## src/rtl/pe_pkg.sv

```systemverilog
// pe_pkg: shared helpers for the MAC processing element: parameter legality,
// saturation limits and round-half-up scaling on a 64-bit signed working width.
package pe_pkg;
    typedef logic signed [63:0] wide_t;

    function automatic bit params_ok(int in_len, int acc_len, int out_len, int frac, int mul_stages);
        return acc_len >= 2 * in_len && acc_len <= 62 && out_len <= acc_len &&
               frac >= 0 && frac < acc_len && mul_stages >= 1 && mul_stages <= 3;
    endfunction

    function automatic wide_t sat_max(int out_len, bit sgn);
        return sgn ? (wide_t'(1) <<< (out_len - 1)) - wide_t'(1) : (wide_t'(1) <<< out_len) - wide_t'(1);
    endfunction

    function automatic wide_t sat_min(int out_len, bit sgn);
        return sgn ? -(wide_t'(1) <<< (out_len - 1)) : wide_t'(0);
    endfunction

    // Arithmetic shift plus the last bit shifted out gives round-half-up for either sign.
    function automatic wide_t round_shift(wide_t v, int frac);
        return frac == 0 ? v : (v >>> frac) + ((v >>> (frac - 1)) & wide_t'(1));
    endfunction
endpackage

```

## src/rtl/pe_mac_pipe_if.sv

```systemverilog
// pe_mac_pipe_if: operand, pass-through and result-chain signals of one PE.
interface pe_mac_pipe_if #(
    parameter int IN_LEN  = 8,
    parameter int OUT_LEN = 16
);
    logic               cal_en;
    logic               cal_done;
    logic [IN_LEN-1:0]  westin;
    logic [IN_LEN-1:0]  northin;
    logic               din_val;
    logic [OUT_LEN-1:0] din;
    logic               n_cal_en;
    logic               n_cal_done;
    logic [IN_LEN-1:0]  eastout;
    logic [IN_LEN-1:0]  southout;
    logic               dout_val;
    logic [OUT_LEN-1:0] dout;
    logic               ovf;

    modport master (
        output cal_en, cal_done, westin, northin, din_val, din,
        input  n_cal_en, n_cal_done, eastout, southout, dout_val, dout, ovf
    );
    modport slave (
        input  cal_en, cal_done, westin, northin, din_val, din,
        output n_cal_en, n_cal_done, eastout, southout, dout_val, dout, ovf
    );
endinterface

```

## src/rtl/pe_mul_pipe.sv

```systemverilog
// pe_mul_pipe: MUL_STAGES-deep multiplier with a valid/last tag riding alongside.
module pe_mul_pipe #(
    parameter int IN_LEN     = 8,
    parameter int SIGNED     = 1,
    parameter int MUL_STAGES = 1
) (
    input  logic                clk,
    input  logic                sys_rst_n,
    input  logic                en,
    input  logic                last,
    input  logic [IN_LEN-1:0]   a,
    input  logic [IN_LEN-1:0]   b,
    output logic [2*IN_LEN-1:0] p,
    output logic                p_val,
    output logic                p_last
);
    logic [2*IN_LEN-1:0] ea, eb;
    logic [2*IN_LEN-1:0] p_q [MUL_STAGES];
    logic [MUL_STAGES-1:0] v_q, l_q;

    // Low 2*IN_LEN bits of the extended product equal the exact signed or unsigned product.
    assign ea = {{IN_LEN{SIGNED != 0 && a[IN_LEN-1]}}, a};
    assign eb = {{IN_LEN{SIGNED != 0 && b[IN_LEN-1]}}, b};

    always_ff @(posedge clk or negedge sys_rst_n)
        if (!sys_rst_n) begin
            for (int i = 0; i < MUL_STAGES; i++) p_q[i] <= '0;
            v_q <= '0;
            l_q <= '0;
        end else begin
            p_q[0] <= ea * eb;
            v_q[0] <= en;
            l_q[0] <= en & last;
            for (int i = 1; i < MUL_STAGES; i++) begin
                p_q[i] <= p_q[i-1];
                v_q[i] <= v_q[i-1];
                l_q[i] <= l_q[i-1];
            end
        end

    assign p      = p_q[MUL_STAGES-1];
    assign p_val  = v_q[MUL_STAGES-1];
    assign p_last = l_q[MUL_STAGES-1];
endmodule

```

## src/rtl/pe_mac_pipe.sv

```systemverilog
// pe_mac_pipe: output-stationary systolic MAC PE with pipelined multiply, wide
// accumulator, rounded/saturated result and a one-deep skid on the result chain.
module pe_mac_pipe
    import pe_pkg::*;
#(
    parameter int IN_LEN     = 8,
    parameter int ACC_LEN    = 24,
    parameter int OUT_LEN    = 16,
    parameter int FRAC       = 0,
    parameter int SIGNED     = 1,
    parameter int MUL_STAGES = 1
) (
    input logic          clk,
    input logic          sys_rst_n,
    pe_mac_pipe_if.slave bus
);
    localparam bit    SGN = SIGNED != 0;
    localparam wide_t HI  = sat_max(OUT_LEN, SGN);
    localparam wide_t LO  = sat_min(OUT_LEN, SGN);

    if (!params_ok(IN_LEN, ACC_LEN, OUT_LEN, FRAC, MUL_STAGES)) begin : g_bad_params
        $error("pe_mac_pipe: illegal parameter combination");
    end

    logic [2*IN_LEN-1:0] p;
    logic                p_val, p_last;
    logic [ACC_LEN-1:0]  acc, base, ext_p, sum;
    logic [ACC_LEN:0]    full;
    logic                first, acc_ovf, cur_ovf, sat, own, skid_load, skid_val;
    wide_t               rnd;
    logic [OUT_LEN-1:0]  res, skid;

    pe_mul_pipe #(.IN_LEN(IN_LEN), .SIGNED(SIGNED), .MUL_STAGES(MUL_STAGES)) u_mul (
        .clk(clk), .sys_rst_n(sys_rst_n), .en(bus.cal_en), .last(bus.cal_done),
        .a(bus.westin), .b(bus.northin), .p(p), .p_val(p_val), .p_last(p_last)
    );

    always_comb begin
        base      = first ? '0 : acc;
        ext_p     = {{(ACC_LEN-2*IN_LEN){SGN && p[2*IN_LEN-1]}}, p};
        full      = {1'b0, base} + {1'b0, ext_p};
        sum       = full[ACC_LEN-1:0];
        cur_ovf   = acc_ovf | (SGN ? base[ACC_LEN-1] == ext_p[ACC_LEN-1] && sum[ACC_LEN-1] != base[ACC_LEN-1]
                                   : full[ACC_LEN]);
        rnd       = round_shift({{(64-ACC_LEN){SGN && sum[ACC_LEN-1]}}, sum}, FRAC);
        sat       = rnd > HI || rnd < LO;
        res       = OUT_LEN'(rnd > HI ? HI : rnd < LO ? LO : rnd);
        own       = p_val & p_last;
        skid_load = bus.din_val & !(own & skid_val);
    end

    // A din arriving with an own result while the skid is already full has nowhere to go.
    always_ff @(posedge clk or negedge sys_rst_n)
        if (!sys_rst_n) begin
            acc            <= '0;
            first          <= 1'b1;
            acc_ovf        <= 1'b0;
            skid_val       <= 1'b0;
            skid           <= '0;
            bus.n_cal_en   <= 1'b0;
            bus.n_cal_done <= 1'b0;
            bus.eastout    <= '0;
            bus.southout   <= '0;
            bus.dout_val   <= 1'b0;
            bus.dout       <= '0;
            bus.ovf        <= 1'b0;
        end else begin
            bus.n_cal_en   <= bus.cal_en;
            bus.n_cal_done <= bus.cal_done;
            bus.eastout    <= bus.cal_en ? bus.westin : '0;
            bus.southout   <= bus.cal_en ? bus.northin : '0;
            if (p_val) begin
                acc     <= sum;
                first   <= p_last;
                acc_ovf <= cur_ovf & !p_last;
            end
            skid_val <= own ? skid_val | bus.din_val : skid_val & bus.din_val;
            if (skid_load) skid <= bus.din;
            bus.dout_val <= own | skid_val | bus.din_val;
            bus.ovf      <= own & (cur_ovf | sat);
            bus.dout     <= own ? res : skid_val ? skid : bus.din_val ? bus.din : '0;
        end
endmodule

```

## src/flat_wrapper.sv

```systemverilog
// flat-port wrapper written by rule: the top's interface ports become plain ports
module pe_mac_pipe_flat import pe_pkg::*;
#(
    parameter int IN_LEN     = 8,
    parameter int ACC_LEN    = 24,
    parameter int OUT_LEN    = 16,
    parameter int FRAC       = 0,
    parameter int SIGNED     = 1,
    parameter int MUL_STAGES = 1
)
  (clk, sys_rst_n, bus_cal_en, bus_cal_done, bus_westin, bus_northin, bus_din_val, bus_din, bus_n_cal_en, bus_n_cal_done, bus_eastout, bus_southout, bus_dout_val, bus_dout, bus_ovf);
  pe_mac_pipe_if #(.IN_LEN(IN_LEN), .OUT_LEN(OUT_LEN)) bus_i ();
  input logic clk;
  input logic sys_rst_n;
  input wire logic [$bits(bus_i.cal_en)-1:0] bus_cal_en;
  input wire logic [$bits(bus_i.cal_done)-1:0] bus_cal_done;
  input wire logic [$bits(bus_i.westin)-1:0] bus_westin;
  input wire logic [$bits(bus_i.northin)-1:0] bus_northin;
  input wire logic [$bits(bus_i.din_val)-1:0] bus_din_val;
  input wire logic [$bits(bus_i.din)-1:0] bus_din;
  output wire logic [$bits(bus_i.n_cal_en)-1:0] bus_n_cal_en;
  output wire logic [$bits(bus_i.n_cal_done)-1:0] bus_n_cal_done;
  output wire logic [$bits(bus_i.eastout)-1:0] bus_eastout;
  output wire logic [$bits(bus_i.southout)-1:0] bus_southout;
  output wire logic [$bits(bus_i.dout_val)-1:0] bus_dout_val;
  output wire logic [$bits(bus_i.dout)-1:0] bus_dout;
  output wire logic [$bits(bus_i.ovf)-1:0] bus_ovf;
  assign bus_i.cal_en = bus_cal_en;
  assign bus_i.cal_done = bus_cal_done;
  assign bus_i.westin = bus_westin;
  assign bus_i.northin = bus_northin;
  assign bus_i.din_val = bus_din_val;
  assign bus_i.din = bus_din;
  assign bus_n_cal_en = bus_i.n_cal_en;
  assign bus_n_cal_done = bus_i.n_cal_done;
  assign bus_eastout = bus_i.eastout;
  assign bus_southout = bus_i.southout;
  assign bus_dout_val = bus_i.dout_val;
  assign bus_dout = bus_i.dout;
  assign bus_ovf = bus_i.ovf;
  pe_mac_pipe #(.IN_LEN(IN_LEN), .ACC_LEN(ACC_LEN), .OUT_LEN(OUT_LEN), .FRAC(FRAC), .SIGNED(SIGNED), .MUL_STAGES(MUL_STAGES)) u_core (.clk(clk), .sys_rst_n(sys_rst_n), .bus(bus_i));
endmodule
```

## config.mk

```make
export PLATFORM = asap7
export DESIGN_NAME = pe_mac_pipe_flat
export DESIGN_NICKNAME = d
export VERILOG_FILES = /design/src/rtl/pe_pkg.sv /design/src/rtl/pe_mac_pipe_if.sv /design/src/rtl/pe_mul_pipe.sv /design/src/rtl/pe_mac_pipe.sv /design/src/flat_wrapper.sv
export SDC_FILE = /design/constraint.sdc
export NUM_CORES = 1
export LEC_CHECK = 0
export ABC_AREA = 1
export CORE_MARGIN = 1
export CORE_UTILIZATION = 55
export CORNER = BC
export CTS_CLUSTER_DIAMETER = 15
export DETAILED_ROUTE_END_ITERATION = 12
export DONT_BUFFER_PORTS = 1
export GPL_TIMING_DRIVEN = 0
export PLACE_DENSITY_LB_ADDON = 0.12
export SLEW_MARGIN = 15
export SYNTH_ARGS = -nofsm -noshare
export SYNTH_HDL_FRONTEND = slang
export SYNTH_SLANG_ARGS = --single-unit
```

## constraint.sdc

```tcl
# times in ps, capacitances in fF
create_clock -name clk -period 870 [get_ports clk]
set_clock_uncertainty 20 [all_clocks]
set_input_delay 261 -clock clk [delete_from_list [all_inputs] [get_ports clk]]
set_output_delay 261 -clock clk [all_outputs]
set_load 1 [all_outputs]
```

==> reports/qor.yml, run 1 <==
run_status:
  result_of_the_run: "completed"
worst_hold_path:
  hold_path.class: "flop to flop"
  whs_path_depth: 2
  min_delay_worst_endpoint: "u_core.skid[13]$_DFFE_PN0P_"
  min-delay-start: "u_core.skid[13]$_DFFE_PN0P_"
power_and_ir_drop:
  p_sw_mw: 0.723
  internal_power_summed_over_all_cells_mw: 0.691
  power_density_nw_per_um2: 10100
  clockPowerShare_pct: 6.5
  switching_share_pct: 51.1
  pwr-share-seq_pct: 18.1
  irDropWorstVdd_uv: 3820
  total_power_mw: 1.41
  total_leakage_power_nw: 77.4
  pwr-share-comb_pct: 75.4
layout:
  final_cells: 1264
  layout.cells.most_common: "INVx1"
  final_core_utilization_pct: 60.3
  n_fill_cell: 1311
  antenna_cells_inserted: 0
  design_area_um2: 140
  layout.area.seq_um2: 36.4
  fin_nets: 1231
  multi_input_comb_area_um2: 81.8
  layout-drive-gt1-share_pct: 24.7
  area.growth.synth_to_final_pct: 7.15
  highest_count_cells_in_the_layout_ignoring_fill_and_taps: "INVx1 (205), NAND2x1 (134), DFFASRHQNx1 (96), TIEHIx1 (96), NOR2x1 (83)"
clock_tree:
  clkLatencyLatePin_ps: 52
  ctsHoldBuffers: 0
  clock_transition_at_the_register_clock_pins_on_the_worst_setup_and_hold_paths_after_cts_ps: 23
  cts-resized-gates: 0
  cts_sinks: 96
  htreeDepth: 3
  cts-buffers-inserted: 9
  post-cts-setup-buffer-count: 0
  clockRootBuffer: "BUFx4"
  cts_max_path_buffers: 2
  tritoncts: "done"
floorplan:
  die-width_um: 17.4
  placement_rows: 56
  die_extent_in_y_um: 17.4
  die_area_um2: 304
  placeableCoreArea_um2: 233
  floorplan.initialDensity_pct: 56.3
  io_pins: 73
sta:
  grt_setup_unrepaired: "no"
  timing.hold.ws_ps: 27.8
  fin_tns_setup_ps: 0
  worst_relative_slew_slack_pct: 60.9
  hold_violations: 0
  timing_worst_slew_pin_value_ps: 125
  finalCriticalPeriod_ps: 656
  layout_setup_ws_ps: 214
  maxClockFrequency_mhz: 1520
  finalSetupViolCount: 0
  final-max-slew-violation-count: 0
  fin_crit_sh_pct: 75.4
worst_setup_path:
  path_class: "input port to flop"
  cp_data_required_time_ps: 886
  critical_path.n_buffers_inverters: 5
  crit_path_frequent_cell: "INVx1"
  crit_path_max_incr_delay_ps: 60
  regToRegSetupSlack_ps: 455
  cp_top_family: "adder cells"
  arrival_ps: 672
  r2r_start: "u_core.first$_DFFE_PN1P_"
  slowest_stage_cell_crit_path: "FAx1"
  crit_fanout: 10
  worst_r2r_endpoint: "u_core.bus.dout[10]$_DFF_PN0_"
  crit_chain: "BUFx2, AND2x2, INVx1, NOR2x1, NOR2x1, INVx1, FAx1, FAx1, INVx1, FAx1, XOR2x2, INVx1, OR2x2, OAI21x1, AND2x2, OAI22x1, XNOR2x2"
  worst_r2r_path_depth: 16
  endpoint_kind: "flop"
  critPathLaunchType: "input port"
routing:
  routed_wirelength_mm: 2.21
  dr.pass1.iters: 4
  dr_wl_m4_um: 133
  wire_per_inst_um: 1.75
  postRouteAntennaNets: 0
  dr_total_vias: 8099
  drcViolationCount: 0
  avgViaCountPerCell: 6.41
  detailedRoute.firstIterationViolations: 108
  routed-wl-m3_mm: 1.18
  wl_m2_um: 838
place:
  placed_cell_area_um2: 138
  portBuffers: 0
  detailedPlace.worstSlack_ps: 159
  post-dp-hpwl_mm: 1.85
  place.detailed.instances: 1249
  routabilityCongestion: 0.570
flow_run:
  reported_max_cap_violation_count: 0
synthesis:
  synth_seq_cells: 96
  synth_area_um2: 131
  postSynthAreaPerCell_um2: 0.126
  async_reset_ff_share_pct: 100
  postSynthCellCount: 1042
  synth.distinct_cells: 39
  seq_area_frac_synth_pct: 27.8
  yosys_most_used_dff: "DFFASRHQNx1"
  yosys_warnings: 1
global_routing:
  grt_start_max_net_pins: 97
  via_count_of_the_first_global_routing_pass: 8053
  grt_pass1_wl_mm: 3.72
  globalRoute.totalOverflow: 0
  track_usage_pct: 9.35
==> area by class of cell <==
class	instances	area share, %
plain buffers	38	2.39
clock buffers	9	0.654
clock inverters	6	0.727
inverters	211	6.70
multi-input cells	696	58.3
flip-flops and latches	96	25.9
well taps	112	2.33
tie cells	96	2.99
==> registers in the layout, indices dropped and copies added (netlist names), 8 cells and up <==
signal and flops:
u_core.bus.eastout 8, u_core.acc 24, u_core.skid 16, u_core.bus.dout 16
u_core.bus.southout 8, u_core.u_mul.p 16
==> tightest hold or removal path: cells and delay by family, from the launching register on <==
family / cells / cell delay, ps
DFF: 1 / 43
and+or+nand+nor: 1 / 7
AOI/OAI and AO/OA: 1 / 12
==> logic make-up (layout without fill, tap and decap cells) <==
group / count (synthesis) / in the layout / share of synthesized area, %
simple gates: 357 / 357 / 28.0
compound gates: 217 / 217 / 18.0
buf+inv: 249 / 264 / 9.74
fa+ha+maj: 49 / 49 / 7.47
flops: 96 / 96 / 27.8
other cells: 1 / 96 / 0.0334
xor+xnor: 73 / 73 / 8.96
==> how the worst max path moves through the flow <==
stage	start	to	slack, ps	cells past startpoint
2_1_floorplan	bus_northin[2]	u_core.u_mul.p[14]$_DFF_PN0_	192	17
3_3_place_gp	bus_northin[2]	u_core.u_mul.p[14]$_DFF_PN0_	165	17
3_5_place_dp	bus_northin[2]	u_core.u_mul.p[14]$_DFF_PN0_	159	17
4_1_cts	bus_northin[2]	u_core.u_mul.p[14]$_DFF_PN0_	213	17
5_1_grt	bus_northin[2]	u_core.u_mul.p[14]$_DFF_PN0_	193	17
6_report	bus_northin[2]	u_core.u_mul.p[14]$_DFF_PN0_	214	17
==> metal layers <==
metal  track usage, %  part of all wire (%)  vias up
M7                  0                     0        -
M6                  0                     0        0
M5               1.94                   2.8        4
M4               2.22                   6.0       53
M3               20.6                    53      264
M2               20.6                    38     4596
M1                  -                     -     3182
==> synthesized netlist by cell type (2+ instances only) <==
library cell | instances | area (um^2)
BUFx6f | 4 | 0.583
NOR3x1 | 13 | 2.08
OR2x2 | 11 | 0.962
AND2x2 | 61 | 5.34
XNOR2x2 | 17 | 2.73
NAND2x2 | 8 | 1.17
OA21x2 | 30 | 3.06
NOR2x1 | 83 | 7.26
AO21x1 | 48 | 4.20
INVx2 | 5 | 0.292
BUFx4f | 2 | 0.233
FAx1 | 46 | 9.39
AO32x1 | 2 | 0.233
XOR2x2 | 54 | 8.66
NOR3x2 | 8 | 2.33
AO22x1 | 3 | 0.394
NAND2x1 | 134 | 11.7
AND3x1 | 4 | 0.350
BUFx2 | 30 | 2.19
NAND3x1 | 19 | 3.05
INVx1 | 205 | 8.97
DFFASRHQNx1 | 96 | 36.4
NOR2x2 | 13 | 1.90
OA211x2 | 17 | 1.98
AOI21x1 | 64 | 7.46
MAJx2 | 3 | 0.394
OAI21x1 | 50 | 5.83
==> power groups by stage <==
stage / Sequential, mW / Clock (mW) / Combinational [mW]
5_1_grt: 0.258 / 0.0993 / 1.12
3_3_place_gp: 0.260 / 0 / 1.06
4_1_cts: 0.256 / 0.0935 / 1.07
2_1_floorplan: 0.256 / 0 / 0.989
3_5_place_dp: 0.260 / 0 / 1.07
6_report: 0.255 / 0.0926 / 1.07
(Power assumes the default switching activity.)
==> run 2, diff against run 1 <==
Clock period 870 ps to 574 ps, I/O delays scaled along.
==> run 2 against run 1 <==
Against the previous run:
- non-clock buffer count unchanged
- critical path depth unchanged
- clock power up 52%
- power up 52%
- clock-buffer cell count unchanged
- sequential share of layout area about the same
- routed wire length up 0.50%
- via count down 0.21%
- design area up 0.18%
- first-iteration DRC count up 26%
- critical endpoint unchanged
- largest power group unchanged
==> reports/qor.yml, run 2 (synthesized netlist as in run 1, its figures left out) <==
clock_tree:
  htreeDepth: 3
  clockRootBuffer: "BUFx4"
  ctsHoldBuffers: 0
  cts-resized-gates: 0
  clkLatencyLatePin_ps: 51
  cts_sinks: 96
  cts-buffers-inserted: 9
  clock_transition_at_the_register_clock_pins_on_the_worst_setup_and_hold_paths_after_cts_ps: 23
  post-cts-setup-buffer-count: 0
  cts_max_path_buffers: 2
  tritoncts: "done"
sta:
  maxClockFrequency_mhz: 1820
  finalCriticalPeriod_ps: 550
  finalSetupViolCount: 0
  final-max-slew-violation-count: 0
  worst_relative_slew_slack_pct: 51.1
  grt_setup_unrepaired: "no"
  hold_violations: 0
  timing.hold.ws_ps: 28.2
  fin_tns_setup_ps: 0
  fin_crit_sh_pct: 95.9
  timing_worst_slew_pin_value_ps: 156
worst_hold_path:
  hold_path.class: "flop to flop"
  whs_path_depth: 2
global_routing:
  track_usage_pct: 9.34
  via_count_of_the_first_global_routing_pass: 8005
  globalRoute.totalOverflow: 0
  grt_start_max_net_pins: 97
  grt_pass1_wl_mm: 3.72
floorplan:
  placeableCoreArea_um2: 233
  die_area_um2: 304
  io_pins: 73
  die_extent_in_y_um: 17.4
  placement_rows: 56
  die-width_um: 17.4
  floorplan.initialDensity_pct: 56.3
power_and_ir_drop:
  power_density_nw_per_um2: 15300
  irDropWorstVdd_uv: 6380
  pwr-share-comb_pct: 75.3
  clockPowerShare_pct: 6.6
  pwr-share-seq_pct: 18.1
  p_sw_mw: 1.10
  switching_share_pct: 51.2
  total_leakage_power_nw: 77.7
  internal_power_summed_over_all_cells_mw: 1.05
  total_power_mw: 2.15
layout:
  antenna_cells_inserted: 0
  final_core_utilization_pct: 60.4
  design_area_um2: 141
  layout-drive-gt1-share_pct: 24.8
  largest_reg_flops: 24
  fin_nets: 1231
  area.growth.synth_to_final_pct: 7.34
  highest_count_cells_in_the_layout_ignoring_fill_and_taps: "INVx1 (204), NAND2x1 (133), DFFASRHQNx1 (96), TIEHIx1 (96), NOR2x1 (83)"
  layout.cells.most_common: "INVx1"
  regMostFlops: "u_core.acc"
routing:
  postRouteAntennaNets: 0
  wl_m2_um: 838
  routed_wirelength_mm: 2.22
  drcViolationCount: 0
  dr_total_vias: 8082
  wire_per_inst_um: 1.76
  detailedRoute.firstIterationViolations: 136
  avgViaCountPerCell: 6.39
  routed-wl-m3_mm: 1.21
  dr.pass1.iters: 4
  dr.max_layer_used: "M5"
  dr_wl_m4_um: 121
run_status:
  result_of_the_run: "completed"
worst_setup_path:
  path_class: "input port to flop"
  arrival_ps: 567
  endpoint_kind: "flop"
  cp_data_required_time_ps: 590
  worst_r2r_path_depth: 16
  crit_fanout: 10
  critPathLaunchType: "input port"
place:
  post-dp-hpwl_mm: 1.87
  routabilityCongestion: 0.570
  placed_cell_area_um2: 139
  portBuffers: 0
flow_run:
  reported_max_cap_violation_count: 0
==> run 2: metrics by stage <==
stage | std cells | worst slack [ps]
6_report | 1264 | 23.7
3_5_place_dp | 1249 | -30.2
5_1_grt | 1264 | 7.37
2_1_floorplan | 1137 | 0.457
3_3_place_gp | 1249 | -26.1
4_1_cts | 1264 | 23.3
==> run 2: metal layers <==
metal  up-vias  global-route usage, %
M7           -                      0
M6           0                      0
M5           0                   1.71
M4          46                   2.04
M3         285                   21.0
M2        4564                   20.3
M1        3187                      -
==> run 2: area by class of cell <==
cell class / instances / area, um^2
tie: 96 / 4.20
clock buffer: 9 / 0.919
fill: 1373 / 92.1
buffer: 38 / 3.47
inverter: 211 / 9.42
sequential: 96 / 36.4
multi-input combinational: 696 / 81.9
tap: 112 / 3.27
clock inverter: 6 / 1.02
==> run 2: power groups by stage <==
stage                     combinational (mW)  clock (mW)  sequential [mW]
final                                   1.62       0.141            0.388
after global routing                    1.69       0.150            0.392
after CTS                               1.63       0.144            0.388
after detailed placement                1.62           0            0.395
after global placement                  1.61           0            0.394
after floorplan                         1.50           0            0.388
==> run 2: final timing paths <==
kind	startpoint	to	slack [ps]
worst max register to register	u_core.first$_DFFE_PN1P_	u_core.bus.dout[13]$_DFF_PN0_	156
worst max-delay path	bus_northin[2]	u_core.u_mul.p[14]$_DFF_PN0_	24
worst min-delay path	u_core.skid[12]$_DFFE_PN0P_	u_core.skid[12]$_DFFE_PN0P_	28
min in group asynchronous	sys_rst_n	u_core.skid[1]$_DFFE_PN0P_	81
max in group asynchronous	sys_rst_n	u_core.bus.eastout[6]$_DFF_PN0_	403
worst min register to register	u_core.skid[12]$_DFFE_PN0P_	u_core.skid[12]$_DFFE_PN0P_	28
==> run 2: critical path: stages <==
cell and delay, ps:
BUFx3 17, AND2x2 23, INVx1 13, NOR2x1 13, NOR2x1 15, INVx2 17, FAx1 54, FAx1 40
INVx1 13, FAx1 60, XOR2x2 36, INVx1 9, OR2x2 19, OAI21x1 11, AND2x2 16, OAI22x1 9
XNOR2x2 21
==> run 3, diff against run 2 <==
Settings changed: PLACE_DENSITY set to 0.76, PLACE_DENSITY_LB_ADDON 0.12 to not set.
==> run 3 against run 2 <==
Against the previous run:
- worst setup slack improved by 4.1 ps
- clock-buffer cell count rose by 1
- sequential share of layout area fell by 0.13 points
- maximum frequency rose by 0.74%
- sequential power barely moved
- via count rose by 2.1%
- global-route usage barely moved
- design area rose by 0.52%
- hold slack improved by 0.10 ps
- critical path depth fell by 2
- critical endpoint is now u_core.u_mul.p[13]$_DFF_PN0_
- highest routed layer unchanged
==> reports/qor.yml, run 3 (synthesized netlist as in run 1, its figures left out) <==
worst_setup_path:
  startpoint: "bus_westin[6]"
  crit_chain: "BUFx2, AND2x2, FAx1, INVx1, FAx1, INVx1, FAx1, INVx1, FAx1, XOR2x2, NAND2x1, AO22x1, OR2x2, AOI22x1, XOR2x2"
  path_class: "input port to flop"
  crit_fanout: 9
  crit_path_frequent_cell: "FAx1"
  cp_data_required_time_ps: 592
  critPathLaunchType: "input port"
  r2r_start: "u_core.first$_DFFE_PN1P_"
  crit_path_max_incr_delay_ps: 62
  arrival_ps: 564
  slowest_stage_cell_crit_path: "FAx1"
  regToRegSetupSlack_ps: 162
  endpoint_kind: "flop"
routing:
  postRouteAntennaNets: 0
  detailedRoute.firstIterationViolations: 134
  drcViolationCount: 0
  wire_per_inst_um: 1.77
  routed_wirelength_mm: 2.23
  avgViaCountPerCell: 6.52
  dr.pass1.iters: 4
  dr_total_vias: 8254
layout:
  layout-drive-gt1-share_pct: 24.9
  regMostFlops: "u_core.acc"
  largest_reg_flops: 24
  fin_nets: 1231
  area.growth.synth_to_final_pct: 7.89
  layout.cells.most_common: "INVx1"
  highest_count_cells_in_the_layout_ignoring_fill_and_taps: "INVx1 (204), NAND2x1 (133), DFFASRHQNx1 (96), TIEHIx1 (96), NOR2x1 (83)"
  final_cells: 1265
  multi_input_comb_area_um2: 81.9
  layout.area.seq_um2: 36.4
  n_fill_cell: 1286
  final_core_utilization_pct: 60.7
  antenna_cells_inserted: 0
place:
  routabilityCongestion: 0.571
  portBuffers: 0
  post-dp-hpwl_mm: 1.86
  place.detailed.instances: 1249
floorplan:
  placement_rows: 56
  die_area_um2: 304
  floorplan.initialDensity_pct: 56.3
  die_extent_in_y_um: 17.4
  io_pins: 73
  die-width_um: 17.4
  placeableCoreArea_um2: 233
sta:
  finalCriticalPeriod_ps: 546
  timing_worst_slew_pin_value_ps: 165
  worst_relative_slew_slack_pct: 48.4
  fin_crit_sh_pct: 95.2
  grt_setup_unrepaired: "no"
  hold_violations: 0
  final-max-slew-violation-count: 0
  finalSetupViolCount: 0
  maxClockFrequency_mhz: 1830
clock_tree:
  cts-buffers-inserted: 9
  post-cts-setup-buffer-count: 0
  clock_transition_at_the_register_clock_pins_on_the_worst_setup_and_hold_paths_after_cts_ps: 25
  ctsHoldBuffers: 0
  clockRootBuffer: "BUFx4"
  tritoncts: "done"
  htreeDepth: 3
  clkLatencyLatePin_ps: 52
  cts-resized-gates: 0
  cts_max_path_buffers: 2
  cts_sinks: 96
global_routing:
  globalRoute.totalOverflow: 0
  via_count_of_the_first_global_routing_pass: 8094
  track_usage_pct: 9.38
  grt_start_max_net_pins: 97
  grt_pass1_wl_mm: 3.76
worst_hold_path:
  min-delay-start: "u_core.skid[10]$_DFFE_PN0P_"
  hold_path.class: "flop to flop"
run_status:
  result_of_the_run: "completed"
power_and_ir_drop:
  total_leakage_power_nw: 78.0
  power_density_nw_per_um2: 15400
  irDropWorstVdd_uv: 6880
flow_run:
  reported_max_cap_violation_count: 0
run 3: cell types whose count changed in the layout (fill, tap and decap cells not counted):
cell / before / now
INVx3: 2 / 0
INVx4: 0 / 2
INVx5: 2 / 0
BUFx12: 0 / 1
CKINVDCx5p33: 1 / 2
CKINVDCx6p67: 1 / 2
run 3: power by group:
| part | internal, mW | switching, mW | total [mW] |
|---|---|---|---|
| clock | 0.0597 | 0.102 | 0.162 |
| sequential | 0.319 | 0.0684 | 0.388 |
| combinational | 0.682 | 0.939 | 1.62 |
| total | 1.06 | 1.11 | 2.17 |
run 3: worst paths after layout:
path	endpoint	cells after the start
max in group asynchronous	u_core.bus.southout[6]$_DFF_PN0_	0
min in group asynchronous	u_core.skid[1]$_DFFE_PN0P_	0
worst min-delay path	u_core.skid[10]$_DFFE_PN0P_	2
worst max register to register	u_core.bus.dout[8]$_DFF_PN0_	16
worst min register to register	u_core.skid[10]$_DFFE_PN0P_	2
worst max-delay path	u_core.u_mul.p[13]$_DFF_PN0_	15
run 3: routing by layer:
metal | track usage [%] | wire, um | vias to the layer above
M3 | 20.9 | 1210 | 326
M6 | 0 | 0 | 0
M1 | - | - | 3188
M7 | 0 | 0 | -
M5 | 1.63 | 57 | 0
M4 | 2.16 | 160 | 51
M2 | 20.6 | 808 | 4689
run 3: stage by stage:
stage | TNS, ps | total power [mW] | setup WS [ps] | hold slack, ps | area, um^2
floorplan | 0 | 1.89 | 0.457 | 25.8 | 135
global placement | -69.2 | 2.00 | -24.5 | 26.8 | 139
detailed placement | -75.5 | 2.02 | -25.6 | 27.3 | 139
CTS | 0 | 2.18 | 27.8 | 28.2 | 141
global route | 0 | 2.26 | 10.9 | 29.5 | 141
finish | 0 | 2.17 | 27.8 | 28.3 | 141
run 3: worst max-delay path, delay by kind of cell:
| family | cells | cell delay, ps |
|---|---|---|
| compound gates | 2 | 36 |
| fa+ha+maj | 4 | 170 |
| simple gates | 3 | 49 |
| xor+xnor | 2 | 68 |
| buf+inv | 4 | 65 |
run 3: cell type report:
class / instances / area share, %
clock buffers: 10 / 0.815
clock inverters: 6 / 1.07
tie cells: 96 / 2.97
well taps: 112 / 2.31
multi-input cells: 696 / 58.0
flip-flops and latches: 96 / 25.7
plain buffers: 38 / 2.46
inverters: 211 / 6.66
